`src/rtl/br_pred_ctrl_pkg.sv`:
```
// br_pred_ctrl_pkg: branch opcode and B-type immediate decode shared with br_alu
package br_pred_ctrl_pkg;
   localparam logic [6:0] OP_BRANCH = 7'b1100011;
   function automatic logic [63:0] b_imm(input logic [31:0] ir);
      return {{51{ir[31]}}, ir[31], ir[7], ir[30:25], ir[11:8], 1'b0};
   endfunction
endpackage

```
`src/rtl/bp_queue.sv`:
```
// bp_queue: in-flight prediction FIFO; a pop frees room for a same-cycle push when full
module bp_queue #(
   parameter int W     = 7,
   parameter int DEPTH = 4
) (
   input  logic         clk,
   input  logic         rst,
   input  logic         i_push,
   input  logic         i_pop,
   input  logic         i_flush,
   input  logic [W-1:0] i_data,
   output logic [W-1:0] o_head,
   output logic         o_full,
   output logic         o_empty
);
   localparam int AW = $clog2(DEPTH);
   logic [W-1:0]  r_mem [DEPTH];
   logic [AW-1:0] r_wp, r_rp;
   logic [AW:0]   r_cnt;
   logic          w_push, w_pop;
   assign o_full  = r_cnt == (AW+1)'(DEPTH);
   assign o_empty = r_cnt == '0;
   assign o_head  = r_mem[r_rp];
   assign w_pop   = i_pop & ~o_empty;
   assign w_push  = i_push & (~o_full | w_pop) & ~i_flush;
   always_ff @(posedge clk) begin
      if (rst || i_flush) begin
         r_wp  <= '0;
         r_rp  <= '0;
         r_cnt <= '0;
      end else begin
         r_wp  <= r_wp + AW'(w_push);
         r_rp  <= r_rp + AW'(w_pop);
         r_cnt <= r_cnt + (AW+1)'(w_push) - (AW+1)'(w_pop);
      end
   end
   always_ff @(posedge clk)
      if (w_push) r_mem[r_wp] <= i_data;
endmodule

```
`src/rtl/br_pred_ctrl.sv`:
```
// br_pred_ctrl: gshare 2-bit BHT predictor with fetch-time target and in-flight queue
module br_pred_ctrl
   import br_pred_ctrl_pkg::*;
#(
   parameter int IDX_BITS = 6,
   parameter int GHR_BITS = 6,
   parameter int QDEPTH   = 4
) (
   input  logic        clk,
   input  logic        rst,
   input  logic        lu_valid,
   input  logic [63:0] lu_pc,
   input  logic [31:0] lu_ir,
   output logic        lu_ready,
   output logic        lu_taken,
   output logic [63:0] lu_target,
   input  logic        rs_valid,
   input  logic        rs_taken,
   output logic        pr_taken,
   input  logic        flush,
   output logic [31:0] br_cnt,
   output logic [31:0] miss_cnt
);
   logic [1:0]          r_bht [2**IDX_BITS];
   logic [GHR_BITS-1:0] r_ghr;
   logic [31:0]         r_br_cnt, r_miss_cnt;
   logic                w_is_br, w_full, w_empty, w_pop, w_unused;
   logic [IDX_BITS-1:0] w_idx, w_hidx;
   logic [IDX_BITS:0]   w_head;
   logic [1:0]          w_ctr, w_ctr_nxt;
   assign w_is_br   = lu_ir[6:0] == OP_BRANCH;
   assign w_idx     = lu_pc[IDX_BITS+1:2] ^ IDX_BITS'(r_ghr);
   assign lu_taken  = r_bht[w_idx][1] & w_is_br & lu_valid;
   assign lu_target = lu_pc + (lu_taken ? b_imm(lu_ir) : 64'd4);
   assign lu_ready  = ~w_full;
   assign pr_taken  = ~w_empty & w_head[IDX_BITS];
   assign w_pop     = rs_valid & ~w_empty;
   assign w_hidx    = w_head[IDX_BITS-1:0];
   assign w_ctr     = r_bht[w_hidx];
   assign w_ctr_nxt = rs_taken ? (w_ctr == 2'b11 ? w_ctr : w_ctr + 2'd1)
                               : (w_ctr == 2'b00 ? w_ctr : w_ctr - 2'd1);
   assign br_cnt    = r_br_cnt;
   assign miss_cnt  = r_miss_cnt;
   assign w_unused  = ^lu_ir[24:12];
   bp_queue #(.W(IDX_BITS+1), .DEPTH(QDEPTH)) u_q (
      .clk     (clk),
      .rst     (rst),
      .i_push  (lu_valid & w_is_br),
      .i_pop   (rs_valid),
      .i_flush (flush),
      .i_data  ({lu_taken, w_idx}),
      .o_head  (w_head),
      .o_full  (w_full),
      .o_empty (w_empty)
   );
   // history is trained only at resolve, so a flush never has to rewind it
   always_ff @(posedge clk) begin
      if (rst) begin
         for (int i = 0; i < 2**IDX_BITS; i++) r_bht[i] <= 2'b01;
         r_ghr      <= '0;
         r_br_cnt   <= '0;
         r_miss_cnt <= '0;
      end else if (w_pop) begin
         r_bht[w_hidx] <= w_ctr_nxt;
         r_ghr         <= {r_ghr[GHR_BITS-2:0], rs_taken};
         r_br_cnt      <= r_br_cnt + 32'd1;
         r_miss_cnt    <= r_miss_cnt + 32'(w_head[IDX_BITS] != rs_taken);
      end
   end
endmodule

```
`config.mk`:
```
export PLATFORM = asap7
export DESIGN_NAME = br_pred_ctrl
export DESIGN_NICKNAME = d
export VERILOG_FILES = /design/src/rtl/br_pred_ctrl_pkg.sv /design/src/rtl/bp_queue.sv /design/src/rtl/br_pred_ctrl.sv
export SDC_FILE = /design/constraint.sdc
export NUM_CORES = 1
export LEC_CHECK = 0
export BUFFER_PORTS_ARGS = -buffer_cell BUFx2_ASAP7_75t_R
export CAP_MARGIN = 20
export CORE_MARGIN = 3
export CORE_UTILIZATION = 55
export CORNER = BC
export CTS_CLUSTER_DIAMETER = 20
export DETAILED_ROUTE_END_ITERATION = 12
export GPL_ROUTABILITY_DRIVEN = 0
export PLACE_DENSITY = 0.75
export SETUP_SLACK_MARGIN = 15.0
export SLEW_MARGIN = 20
export SYNTH_ARGS = -nofsm -noshare
export SYNTH_HDL_FRONTEND = slang
export SYNTH_SLANG_ARGS = --single-unit
```
`constraint.sdc`:
```
# times in ps, capacitances in fF
create_clock -name clk -period 1420 [get_ports clk]
set_input_delay 213 -clock clk [delete_from_list [all_inputs] [get_ports clk]]
set_output_delay 213 -clock clk [all_outputs]
set_load 0.5 [all_outputs]
```
[Word level (Yosys, flattened, before mapping)]
Memories as Yosys holds them, arrays and structs flattened. A register that Yosys moved wholly into a read port is not among the register bits.
Index checks and enable logic that the tools add are counted.
Word-level totals
  register bits: 77
  memory bits (writable): 156
  input bits: 102
  output and inout port bits: 131
  word-level logic and storage cells: 52
  memories kept: 2
Cells by class
  add/sub/neg operators: 9
  eq/ne operators: 4
  muxes and demuxes: 15
  bitwise logic cells: 12
  reductions and logical operators: 4
Memories
  r_bht: depth 64, bits a word 2, rd ports 2, clocked after Yosys merged registers in 0, wr ports 64, RTL line br_pred_ctrl.sv:24  | logic [1:0] r_bht [2**IDX_BITS];
  u_q.r_mem: depth 4, bits a word 7, rd ports 1, clocked after Yosys merged registers in 1, wr ports 1, RTL line bp_queue.sv:17  | logic [W-1:0] r_mem [DEPTH];
Operators with widths (number)
  adder 64 bit: 1
  two-way mux 64 bit: 1
  adder 32 x 1 -> 32 bit: 1
  adder 32 x 1 -> 32 bit, second input constant: 1
  two-way mux 2 bit: 5
  two-way mux 1 bit: 8
  bitwise AND 1 bit: 7
  equality test 7 bit, second input constant: 1
  two-way mux 6 bit: 1
  XOR 6 bit: 1
  adder 2 x 1 -> 2 bit: 2
  adder 3 x 1 -> 3 bit: 1
  equality test 3 bit, second input constant: 1
  zero test 3 bit: 1
  NOT 1 bit: 3
  subtractor 3 x 1 -> 3 bit: 1
  adder 2 x 1 -> 2 bit, second input constant: 1
  equality test 2 bit, second input constant: 1
  zero test 2 bit: 1
  OR reduction 2 bit: 1
  subtractor 2 x 1 -> 2 bit, second input constant: 1
  logical OR 1 bit: 1
  inequality test 1 bit: 1
  OR 1 bit: 1

[Longest topological paths before layout]
Gate-level depths: netlist (run 1).
  depth in word-level cells: 8
  gate-level depth with buffers: 25
  gate-level depth less buffers: 20

[Modules after synthesis]
Synthesis (run 1) repeated with hierarchy kept, for this count alone.
Unflattened totals
  cell total of the unflattened synthesis: 2120
  area total of the unflattened synthesis: 251.068 um^2
By module, submodules not included
  br_pred_ctrl: instances 1, cells each 1932, area an instance 226.486 um^2, sequential area each 57.737 um^2
  bp_queue: instances 1, cells each 188, area an instance 24.582 um^2, sequential area each 10.206 um^2

[Worst setup path before layout (run 1)]
OpenSTA, ideal clock, no wires.
  kind: input to output
  start point: input port lu_pc[3]
  end point: output port lu_target[59]
  arrival: 762.4 ps
  required time: 1207.0 ps
  slack: 444.6 ps
  cell stages on the path: 24
  buffers on the path: 5
  path through: BUFx2 XNOR2x2 BUFx2 OA211x2 OR5x1 AND4x1 AO32x1 BUFx2 NAND2x1 INVx1 BUFx2 BUFx2 AND3x1 FAx1 INVx1 AND3x1 OA211x2 OR4x1 AO32x1 AO32x1 OA31x2 AO22x1 AO32x1 XNOR2x2
Between the ends
  longest elaborated chain between the ends: 6
Ends and longest elaborated chain
  start: declaration: RTL line br_pred_ctrl.sv:12  | input logic [63:0] lu_pc,
  XOR 6 bit: RTL line br_pred_ctrl.sv:32  | assign w_idx = lu_pc[IDX_BITS+1:2] ^ IDX_BITS'(r_ghr);
  memory read (64 x 2 bit)
  bitwise AND 1 bit (2 in series): RTL line br_pred_ctrl.sv:33  | assign lu_taken = r_bht[w_idx][1] & w_is_br & lu_valid;
  named net lu_taken: RTL line br_pred_ctrl.sv:15  | output logic lu_taken,
  two-way mux 64 bit: RTL line br_pred_ctrl.sv:34  | assign lu_target = lu_pc + (lu_taken ? b_imm(lu_ir) : 64'd4);
  adder 64 bit: RTL line br_pred_ctrl.sv:34
  end: declaration: RTL line br_pred_ctrl.sv:16  | output logic [63:0] lu_target,
The timed path passes the listed nets, and every way through them passes these cells.

[Worst setup path after layout (run 1)]
  start point: input port lu_pc[2]
  end point: output port lu_target[59]
Between the ends
  longest elaborated chain between the ends: 6
Ends and longest elaborated chain (RTL line)
  XOR 6 bit: br_pred_ctrl.sv:32
  memory read (64 x 2 bit)
  bitwise AND 1 bit (2 in series): br_pred_ctrl.sv:33
  two-way mux 64 bit: br_pred_ctrl.sv:34
  adder 64 bit *: br_pred_ctrl.sv:34
Every way passes the cells marked *; elsewhere a longest branch is shown, timed or not.

==> results of run 1 <==
## final timing paths
| path | start | to | slack [ps] | depth (start not counted) |
|---|---|---|---|---|
| setup / recovery | lu_pc[2] | lu_target[59] | 255 | 22 |
| hold / removal | r_bht[52][0] | r_bht[52][0] | 45 | 2 |
| setup reg to reg | u_q.r_rp[0] | r_bht[38][0] | 837 | 10 |
| hold reg to reg | r_bht[52][0] | r_bht[52][0] | 45 | 2 |
## cell families after synthesis
kind of cell | synth area share, %
flip-flops | 26.4
adder cells (fa/ha/maj) | 0.618
XOR/XNOR | 10.3
AO/OA/AOI/OAI | 26.0
buffers and inverters | 8.19
AND/OR/NAND/NOR | 28.4
## flip-flops by register name, summed over array words and instances (netlist names)
name / cells
u_q.r_mem: 28
miss_cnt: 32
u_q.r_wp: 2
r_ghr: 6
r_bht: 128
br_cnt: 32
u_q.r_rp: 2
u_q.r_cnt: 3
## routing by layer
metal / track usage (%) / part of all wire [%] / up-vias
M1: - / - / 7683
M2: 22.0 / 36 / 10800
M3: 19.7 / 48 / 1419
M4: 2.51 / 12 / 181
M5: 2.69 / 4.6 / 0
M6: 0 / 0 / 0
M7: 0 / 0 / -
## critical path, stage by stage
cell,delay [ps]
BUFx2,20
XOR2x2,85
NAND2x1,12
OA211x2,32
OR5x1,39
AO21x1,19
AO32x1,76
NAND2x1,30
INVx1,62
AND3x1,34
FAx1,32
INVx1,17
AND3x1,14
OA211x2,21
OR4x1,33
AO32x1,30
AO32x1,34
OA31x2,23
AO22x1,27
AO32x1,29
XNOR2x2,22
BUFx2,12
## cell usage in the layout, fill, tap and decap left out, types with 85 or more instances in the layout
cell | netlist | routed
OR3x1 | 87 | 87
DFFHQNx1 | 233 | 233
NAND2x1 | 143 | 143
AND3x1 | 127 | 126
OA21x2 | 167 | 167
XNOR2x2 | 149 | 149
INVx1 | 251 | 250
AO21x1 | 92 | 92
OR2x2 | 101 | 101
BUFx2 | 138 | 219
AND2x2 | 85 | 85
## power breakdown
| group | switching (mW) | internal, mW | leakage (nW) | total [mW] |
|---|---|---|---|---|
| combinational | 0.0494 | 0.0361 | 156 | 0.0856 |
| sequential | 0.000305 | 0.247 | 35.1 | 0.248 |
| clock | 0.0859 | 0.0894 | 4.57 | 0.175 |
| total | 0.136 | 0.373 | 196 | 0.509 |
## layout make-up
class | instances | area share [%]
clock inverter | 2 | 0.0642
clock buffer | 19 | 1.68
sequential | 233 | 24.9
inverter | 251 | 4.04
timing repair buffer | 220 | 5.92
multi-input combinational | 1518 | 61.7
tap | 158 | 1.69
## metrics by stage
step | std cells | cell area (um^2)
final | 2401 | 272
after global placement | 2380 | 268
after floorplan | 2140 | 257
after global routing | 2401 | 272
after detailed placement | 2380 | 268
after CTS | 2401 | 272
==> reports/qor.csv, run 1 <==
stage,metric,value,unit
status,status,completed,
yosys,post-synthesis sequential area ratio,26.4,%
power_and_ir_drop,leakage dissipation,196,nW
routing,First DRT Iteration DRCs,603,
die,IO Count,233,
clock_network,Setup Buffers After CTS,0,
routing,First-pass DRT Iterations,4,
layout,Seq. cell area,67.9,um^2
sta,RSZ-0062 raised after global routing,false,
layout,Syn-to-layout area delta,6.02,%
yosys,ys flop type,DFFHQNx1,
sta,setup_tns,0,ps
die,Chip Width,27.6,um
sta,Fmax,0.858,GHz
die,Chip Height,27.6,um
die,Site Rows,79,
layout,multi-input logic area,168,um^2
layout,fillcell total,2365,
routing,Post-Route WL,6580,um
critical_path,crit path launch type,input pin,
critical_path,maximum fanout along the worst path,48,
global_routing,first-pass GRT wire length,9800,um
sta,# setup viols final,0,
yosys,most area-hungry cell type in the Yosys netlist,DFFHQNx1,
global_routing,vias in the first global route,18000,
routing,via/cell ratio,8.35,
sta,Slew Limit Headroom,21.5,%
yosys,Mean Syn Cell Area,0.120,um^2
layout,# diodes,0,
layout,fin nets,2341,
yosys,Yosys warnings,1,
place,post-place setup slack,266,ps
die,Core Region,460,um^2
die,Starting Density,55.9,%
clock_network,worst skew pair latency,64,ps
sta,min Tclk post-route,1165,ps
clock_network,Max H-tree Level,1,
critical_path,Worst setup EP type,output pin,
hold_path,HP Class,reg -> reg,
place,IO buf count,217,
yosys,post-synth top area share,26.4,%
yosys,commonest cells in the netlist,"251 x INVx1, 233 x DFFHQNx1, 167 x OA21x2, 149 x XNOR2x2, 143 x NAND2x1",
critical_path,Required @ worst endpoint,1207,ps
routing,residual DRC count,0,
sta,final worst slack,255,ps
yosys,ys async rst share,0,%
sta,Final Skew,7.97,ps
clock_network,CTS tree,built,
die,die area,763,um^2
power_and_ir_drop,P per Cell Area,1870,mW/mm^2
sta,hold_ws,45.1,ps
clock_network,CTS root buffer,BUFx8,
clock_network,CTS Buf Count,13,
sta,Final Max Slew Viols,0,
global_routing,largest net degree at the start of global routing,80,
layout,layout cell share with drive strength beyond 1,40.5,%
clock_network,CTS Hold Bufs,0,
critical_path,Worst Path Arrival,952,ps
run,# Max-Cap Violations,0,
routing,wire per inst,2.74,um
yosys,Mapped Cells,2140,
yosys,post-synthesis register bit count,233,
layout,Finished Core Util,59.3,%
global_routing,total global-route track usage,9.70,%
critical_path,Crit Path Category,in -> out,
yosys,Synth area leaders,"DFFHQNx1 26%, XNOR2x2 9.3%, OA21x2 6.6%, NAND2x1 4.9%, AND3x1 4.3%",
clock_network,clock sink count,233,
routing,DRT antenna net count,0,
sta,final hold violations,0,
place,DP HPWL,4850,um
clock_network,"Reg clk slew, reported paths",13,ps
yosys,most common cell in the netlist,INVx1,
power_and_ir_drop,Worst VDD drop,1.10,mV
routing,M4 routed wirelength,759,um
clock_network,CTS-repair resized insts,0,
yosys,"Distinct cells, synth",40,
global_routing,grt total ovfl,0,
routing,vias,20000,
clock_network,worst-case clock buffer depth,3,
routing,routed wl M3,3160,um
sta,final worst-path cycle share,82.1,%
yosys,synthesized area,257,um^2
power_and_ir_drop,Tot Pwr,0.509,mW
routing,wl on M2,2360,um
sta,Worst Tran Pin Value,251,ps
yosys,Syn Nets,2244,
(Power assumes the default switching activity.)
==> run 2: changes to the inputs <==
Settings changed: CORE_UTILIZATION 55 to 54, PLACE_DENSITY 0.75 to 0.77.
Clock period 1420 ps to 1025 ps, I/O delays scaled along.
==> reports/qor.csv, run 2 (synthesis results as in run 1) <==
stage,metric,value,unit
sta,Final Skew,7.71,ps
die,Chip Width,27.8,um
clock_network,clock sink count,233,
routing,via/cell ratio,8.47,
critical_path,Required @ worst endpoint,871,ps
routing,residual DRC count,0,
place,IO buf count,217,
critical_path,crit path launch type,input pin,
die,IO Count,233,
status,status,completed,
sta,Fmax,1.09,GHz
sta,setup_tns,0,ps
run,# Max-Cap Violations,0,
sta,Worst Tran Pin Value,220,ps
power_and_ir_drop,net switching power,0.191,mW
hold_path,HP Class,reg -> reg,
hold_path,Min-Delay Startpoint,r_bht[50][0],
clock_network,"Reg clk slew, reported paths",14,ps
global_routing,grt total ovfl,0,
global_routing,total global-route track usage,9.67,%
global_routing,vias in the first global route,18200,
layout,most frequent cells in the layout,"250 x INVx1, 233 x DFFHQNx1, 220 x BUFx2, 167 x OA21x2, 149 x XNOR2x2",
power_and_ir_drop,Seq pwr share,48.2,%
global_routing,largest net degree at the start of global routing,65,
power_and_ir_drop,Tot Pwr,0.711,mW
routing,Post-Route WL,6630,um
clock_network,Setup Buffers After CTS,0,
critical_path,Worst Path Arrival,765,ps
die,Core Region,464,um^2
power_and_ir_drop,leakage dissipation,197,nW
sta,# setup viols final,0,
sta,RSZ-0062 raised after global routing,false,
sta,final hold violations,0,
power_and_ir_drop,P per Cell Area,2600,mW/mm^2
layout,fillcell total,2417,
clock_network,CTS Buf Count,13,
clock_network,Max H-tree Level,1,
critical_path,register-to-register setup slack,452,ps
critical_path,Worst setup EP type,output pin,
hold_path,Worst Hold Depth,2,
layout,Syn-to-layout area delta,6.40,%
layout,max reg flops,128,
clock_network,CTS Hold Bufs,0,
layout,Finished Core Util,58.9,%
global_routing,first-pass GRT wire length,9870,um
routing,wire per inst,2.75,um
power_and_ir_drop,Net Sw Frac,26.8,%
power_and_ir_drop,power share of the clock group,34.9,%
power_and_ir_drop,Internal,0.520,mW
routing,First DRT Iteration DRCs,571,
clock_network,worst-case clock buffer depth,3,
critical_path,Crit Path Category,in -> out,
critical_path,reg2reg end,r_bht[58][1],
die,die area,774,um^2
die,Starting Density,55.4,%
critical_path,worst reg2reg path startpoint,u_q.r_rp[0],
layout,register with the most flip-flops,r_bht,
sta,final worst-path cycle share,89.6,%
sta,Slew Limit Headroom,31.3,%
power_and_ir_drop,combinational cell fraction of total power,16.9,%
die,Site Rows,79,
clock_network,CTS root buffer,BUFx8,
clock_network,worst skew pair latency,64,ps
power_and_ir_drop,Worst VDD drop,1.38,mV
place,DP HPWL,4920,um
sta,min Tclk post-route,919,ps
layout,layout cell share with drive strength beyond 1,40.7,%
sta,Final Max Slew Viols,0,
clock_network,CTS tree,built,
routing,First-pass DRT Iterations,4,
critical_path,maximum fanout along the worst path,32,
layout,fin nets,2348,
die,Chip Height,27.8,um
layout,"most common cell after layout, fill and taps aside",INVx1,
hold_path,hold path endpoint,r_bht[50][0],
routing,vias,20400,
layout,# diodes,0,
clock_network,CTS-repair resized insts,0,
routing,DRT antenna net count,0,
critical_path,Worst R2R Path Depth,11,
## run 2: cell types whose count changed in the layout (fill, tap and decap cells not counted)
cell	delta
BUFx3	+5
BUFx4f	-2
BUFx12	+1
BUFx16f	+1
BUFx2	+1
BUFx6f	+1
## run 2: worst max path at each step
stage                         from            end  depth (start not counted)
after global placement    lu_pc[2]  lu_target[59]                         24
final                     lu_pc[2]  lu_target[59]                         24
after floorplan           lu_pc[3]  lu_target[59]                         24
after CTS                 lu_pc[2]  lu_target[59]                         24
after global routing      lu_pc[2]  lu_target[59]                         24
after detailed placement  lu_pc[2]  lu_target[59]                         24
## run 2: routing by layer
| layer | global-route usage, % | wire [um] | vias up |
|---|---|---|---|
| M7 | 0 | 0 | - |
| M6 | 0 | 0 | 2 |
| M5 | 2.62 | 306 | 2 |
| M4 | 2.77 | 821 | 203 |
| M3 | 20.0 | 3210 | 1459 |
| M2 | 21.4 | 2290 | 11000 |
| M1 | - | - | 7697 |
## run 2: area by class of cell
cell class | count | area (um^2) | share of cell area (%)
Inverter | 251 | 11.0 | 4.03
Multi-Input combinational cell | 1518 | 168 | 61.4
Sequential cell | 233 | 67.9 | 24.8
Tap cell | 158 | 4.61 | 1.68
Clock buffer | 19 | 4.65 | 1.70
Timing Repair Buffer | 227 | 17.0 | 6.23
Clock inverter | 2 | 0.175 | 0.0640
## run 2: per-stage QoR
step | std cells | setup slack [ps] | hold slack (ps) | area, um^2
2_1_floorplan | 2140 | 168 | 43.1 | 257
5_1_grt | 2408 | 93.5 | 45.8 | 273
4_1_cts | 2407 | 111 | 45.1 | 273
3_3_place_gp | 2386 | 115 | 44.1 | 268
6_report | 2408 | 106 | 45.2 | 273
3_5_place_dp | 2386 | 112 | 44.6 | 268
## run 2: power by group through the flow
stage / logic (mW) / clock network [mW] / registers [mW]
finish: 0.120 / 0.248 / 0.343
global route: 0.124 / 0.256 / 0.343
CTS: 0.119 / 0.247 / 0.344
detailed placement: 0.119 / 0 / 0.355
global placement: 0.117 / 0 / 0.355
floorplan: 0.0937 / 0 / 0.355
## run 2: critical path, stage by stage
cell,delay [ps]
BUFx2,19
XOR2x2,52
BUFx6f,34
AND2x2,20
AO33x2,30
OR4x1,32
AND3x1,13
AO32x1,26
NAND2x1,13
INVx1,8
BUFx3,28
AND3x1,25
FAx1,31
INVx1,18
AND3x1,15
OA211x2,21
OR4x1,33
AO32x1,30
AO32x1,34
OA31x2,23
AO22x1,27
AO32x1,29
XNOR2x2,22
BUFx2,13
==> run 3: changes to the inputs <==
--- a/config.mk
+++ b/config.mk
@@ -20,2 +20,4 @@
 export SYNTH_HDL_FRONTEND = slang
+export SYNTH_HIERARCHICAL = 1
+export SYNTH_MINIMUM_KEEP_SIZE = 0
 export SYNTH_SLANG_ARGS = --single-unit
==> constraint.sdc (replaced) <==
# times in ps, capacitances in fF
create_clock -name clk -period 1025 [get_ports clk]
set_input_delay 51.25 -clock clk [delete_from_list [all_inputs] [get_ports clk]]
set_output_delay 51.25 -clock clk [all_outputs]
set_load 0.5 [all_outputs]
==> reports/qor.csv, run 3 <==
stage,metric,value,unit
critical_path,Crit Path Category,reg -> out,
layout,layout cell share with drive strength beyond 1,37.4,%
routing,wl on M2,2280,um
die,Site Rows,78,
sta,final worst-path cycle share,80.2,%
die,Core Region,453,um^2
routing,First-pass DRT Iterations,4,
power_and_ir_drop,Worst VDD drop,1.62,mV
critical_path,crit path launch type,flop,
global_routing,vias in the first global route,17600,
layout,fin nets,2320,
power_and_ir_drop,Seq pwr share,45.9,%
yosys,post-synth top area share,27.1,%
critical_path,CP peak stage delay,68,ps
routing,wire per inst,2.70,um
critical_path,worst path bufs/invs,4,
sta,Final Skew,9.76,ps
yosys,most common cell in the netlist,INVx1,
sta,Final Max Slew Viols,0,
yosys,commonest cells in the netlist,"267 x INVx1, 233 x DFFHQNx1, 173 x OA21x2, 128 x XNOR2x2, 126 x NAND2x1",
yosys,Synth area leaders,"DFFHQNx1 27%, XNOR2x2 8.2%, OA21x2 7.0%, INVx1 4.7%, NAND2x1 4.4%",
power_and_ir_drop,Net Sw Frac,27.5,%
power_and_ir_drop,P per Cell Area,2810,mW/mm^2
sta,final hold violations,0,
routing,Post-Route WL,6420,um
yosys,post-synthesis register bit count,233,
power_and_ir_drop,combinational cell fraction of total power,17.2,%
critical_path,CP max stage cell,XOR2x2,
place,IO buf count,217,
critical_path,CP top delay family,compound AO/OA/AOI/OAI gates,
layout,register with the most flip-flops,r_bht,
routing,residual DRC count,0,
run,# Max-Cap Violations,0,
yosys,Mean Syn Cell Area,0.118,um^2
layout,"most common cell after layout, fill and taps aside",INVx1,
power_and_ir_drop,Internal,0.543,mW
sta,final worst slack,203,ps
sta,min Tclk post-route,822,ps
routing,M4 routed wirelength,853,um
power_and_ir_drop,leakage dissipation,191,nW
global_routing,grt total ovfl,0,
clock_network,"Reg clk slew, reported paths",14,ps
yosys,ys flop type,DFFHQNx1,
yosys,synthesized area,251,um^2
clock_network,CTS Buf Count,14,
clock_network,CTS-repair resized insts,0,
routing,vias,20100,
clock_network,Setup Buffers After CTS,0,
sta,RSZ-0062 raised after global routing,false,
sta,Slew Limit Headroom,32.3,%
critical_path,Worst setup EP type,output pin,
routing,DRT antenna net count,0,
die,Chip Height,27.6,um
sta,# setup viols final,0,
power_and_ir_drop,power share of the clock group,36.9,%
hold_path,HP Class,in -> reg,
global_routing,first-pass GRT wire length,9580,um
clock_network,clock sink count,233,
layout,# diodes,0,
routing,First DRT Iteration DRCs,579,
yosys,post-synthesis sequential area ratio,27.1,%
layout,max reg flops,128,
clock_network,CTS tree,built,
clock_network,worst-case clock buffer depth,3,
critical_path,critical-path cell list,XOR2x2 -> INVx4 -> NAND2x1 -> AO33x2 -> OR4x1 -> OA211x2 -> AND3x2 -> NOR2x1 -> INVx2 -> AND3x1 -> FAx1 -> INVx1 -> MAJx2 -> AO21x1 -> AND2x2 -> OA21x2 -> AO221x1 -> AO32x1 -> AO222x2 -> OA211x2 -> AO21x2 -> AO21x1 -> XNOR2x1 -> BUFx2,
routing,routed wl M3,3030,um
clock_network,CTS root buffer,BUFx8,
status,status,completed,
die,Chip Width,27.6,um
sta,Worst Tran Pin Value,217,ps
clock_network,CTS Hold Bufs,0,
layout,Syn-to-layout area delta,6.35,%
global_routing,total global-route track usage,9.50,%
clock_network,worst skew pair latency,66,ps
yosys,Mapped Cells,2120,
sta,setup_tns,0,ps
power_and_ir_drop,net switching power,0.206,mW
routing,via/cell ratio,8.43,
place,DP HPWL,4800,um
yosys,"Distinct cells, synth",53,
global_routing,largest net degree at the start of global routing,81,
place,post-place setup slack,267,ps
critical_path,Required @ worst endpoint,974,ps
clock_network,Max H-tree Level,1,
layout,Finished Core Util,59.0,%
yosys,ys async rst share,0,%
yosys,most area-hungry cell type in the Yosys netlist,DFFHQNx1,
sta,Fmax,1.22,GHz
critical_path,Worst Path Arrival,771,ps
die,die area,760,um^2
yosys,Yosys warnings,33,
layout,most frequent cells in the layout,"266 x INVx1, 233 x DFFHQNx1, 218 x BUFx2, 173 x OA21x2, 128 x XNOR2x2",
critical_path,maximum fanout along the worst path,45,
die,IO Count,233,
yosys,Syn Nets,2224,
die,Starting Density,55.5,%
run 3: cell count changes after synthesis, moves of 19 or more:
cell	before	now
AO21x1	92	111
OAI22x1	11	38
OR2x2	101	41
XNOR2x2	149	128
NOR2x1	47	77
OR3x1	87	114
run 3: area by class of cell:
| cell class | count | area, um^2 |
|---|---|---|
| fillers | 2376 | 186 |
| multi-input cells | 1475 | 160 |
| flip-flops and latches | 233 | 67.9 |
| repair buffers | 220 | 16.1 |
| inverters | 272 | 12.1 |
| clock buffers | 19 | 5.23 |
| well taps | 156 | 4.55 |
| clock inverters | 5 | 0.744 |
run 3: cell families (layout without fill, tap and decap cells):
family	after synthesis	count (layout)	share of synthesized area [%]
fa+ha+maj	12	12	0.685
xor+xnor	157	157	10.1
flops	233	233	27.1
simple gates	737	737	27.6
compound gates	569	569	25.5
buf+inv	412	516	9.11
run 3: worst paths after layout:
check / from / endpoint / slack, ps / cells past startpoint
hold / removal: flush / u_q/r_cnt[1] / 6 / 3
setup reg to reg: u_q/r_rp[0] / miss_cnt[31] / 389 / 17
hold reg to reg: r_bht[0][0] / r_bht[0][0] / 45 / 2
setup / recovery: r_ghr[0] / lu_target[59] / 203 / 24
run 3: metrics by stage:
step | hold slack (ps) | std cells | area, um^2 | power, mW
after global routing | 5.32 | 2380 | 267 | 0.762
after global placement | 44.7 | 2356 | 261 | 0.483
after CTS | 3.13 | 2380 | 267 | 0.749
final | 6.31 | 2380 | 267 | 0.749
after floorplan | 43.8 | 2120 | 251 | 0.459
after detailed placement | 45.6 | 2356 | 261 | 0.484
run 3: layer usage:
metal	vias to the layer above	share of wire [%]	track usage [%]
M2	10900	35	21.4
M1	7568	-	-
M3	1396	47	18.9
M5	12	3.8	2.22
M7	-	0.047	0.0366
M4	180	13	3.58
M6	4	0.17	0.00788
run 3: worst register-to-register path, stage delays in order, from the launching register on:
cell and delay, ps:
DFFHQNx1 88, INVx1 71, OAI21x1 14, AO21x1 26
XNOR2x1 25, OR5x1 52, OR3x1 37, OR4x1 38
OR2x2 26, OR5x1 44, OR5x1 43, OR2x2 25
OR3x1 28, OR2x2 24, OR3x1 28, OR2x2 25
OAI21x1 11, AND3x2 21
run 3: power groups by stage:
stage / logic (mW) / registers, mW / clock network [mW]
floorplan: 0.103 / 0.356 / 0
global placement: 0.127 / 0.356 / 0
detailed placement: 0.128 / 0.356 / 0
CTS: 0.128 / 0.345 / 0.277
global route: 0.133 / 0.343 / 0.286
finish: 0.129 / 0.344 / 0.277
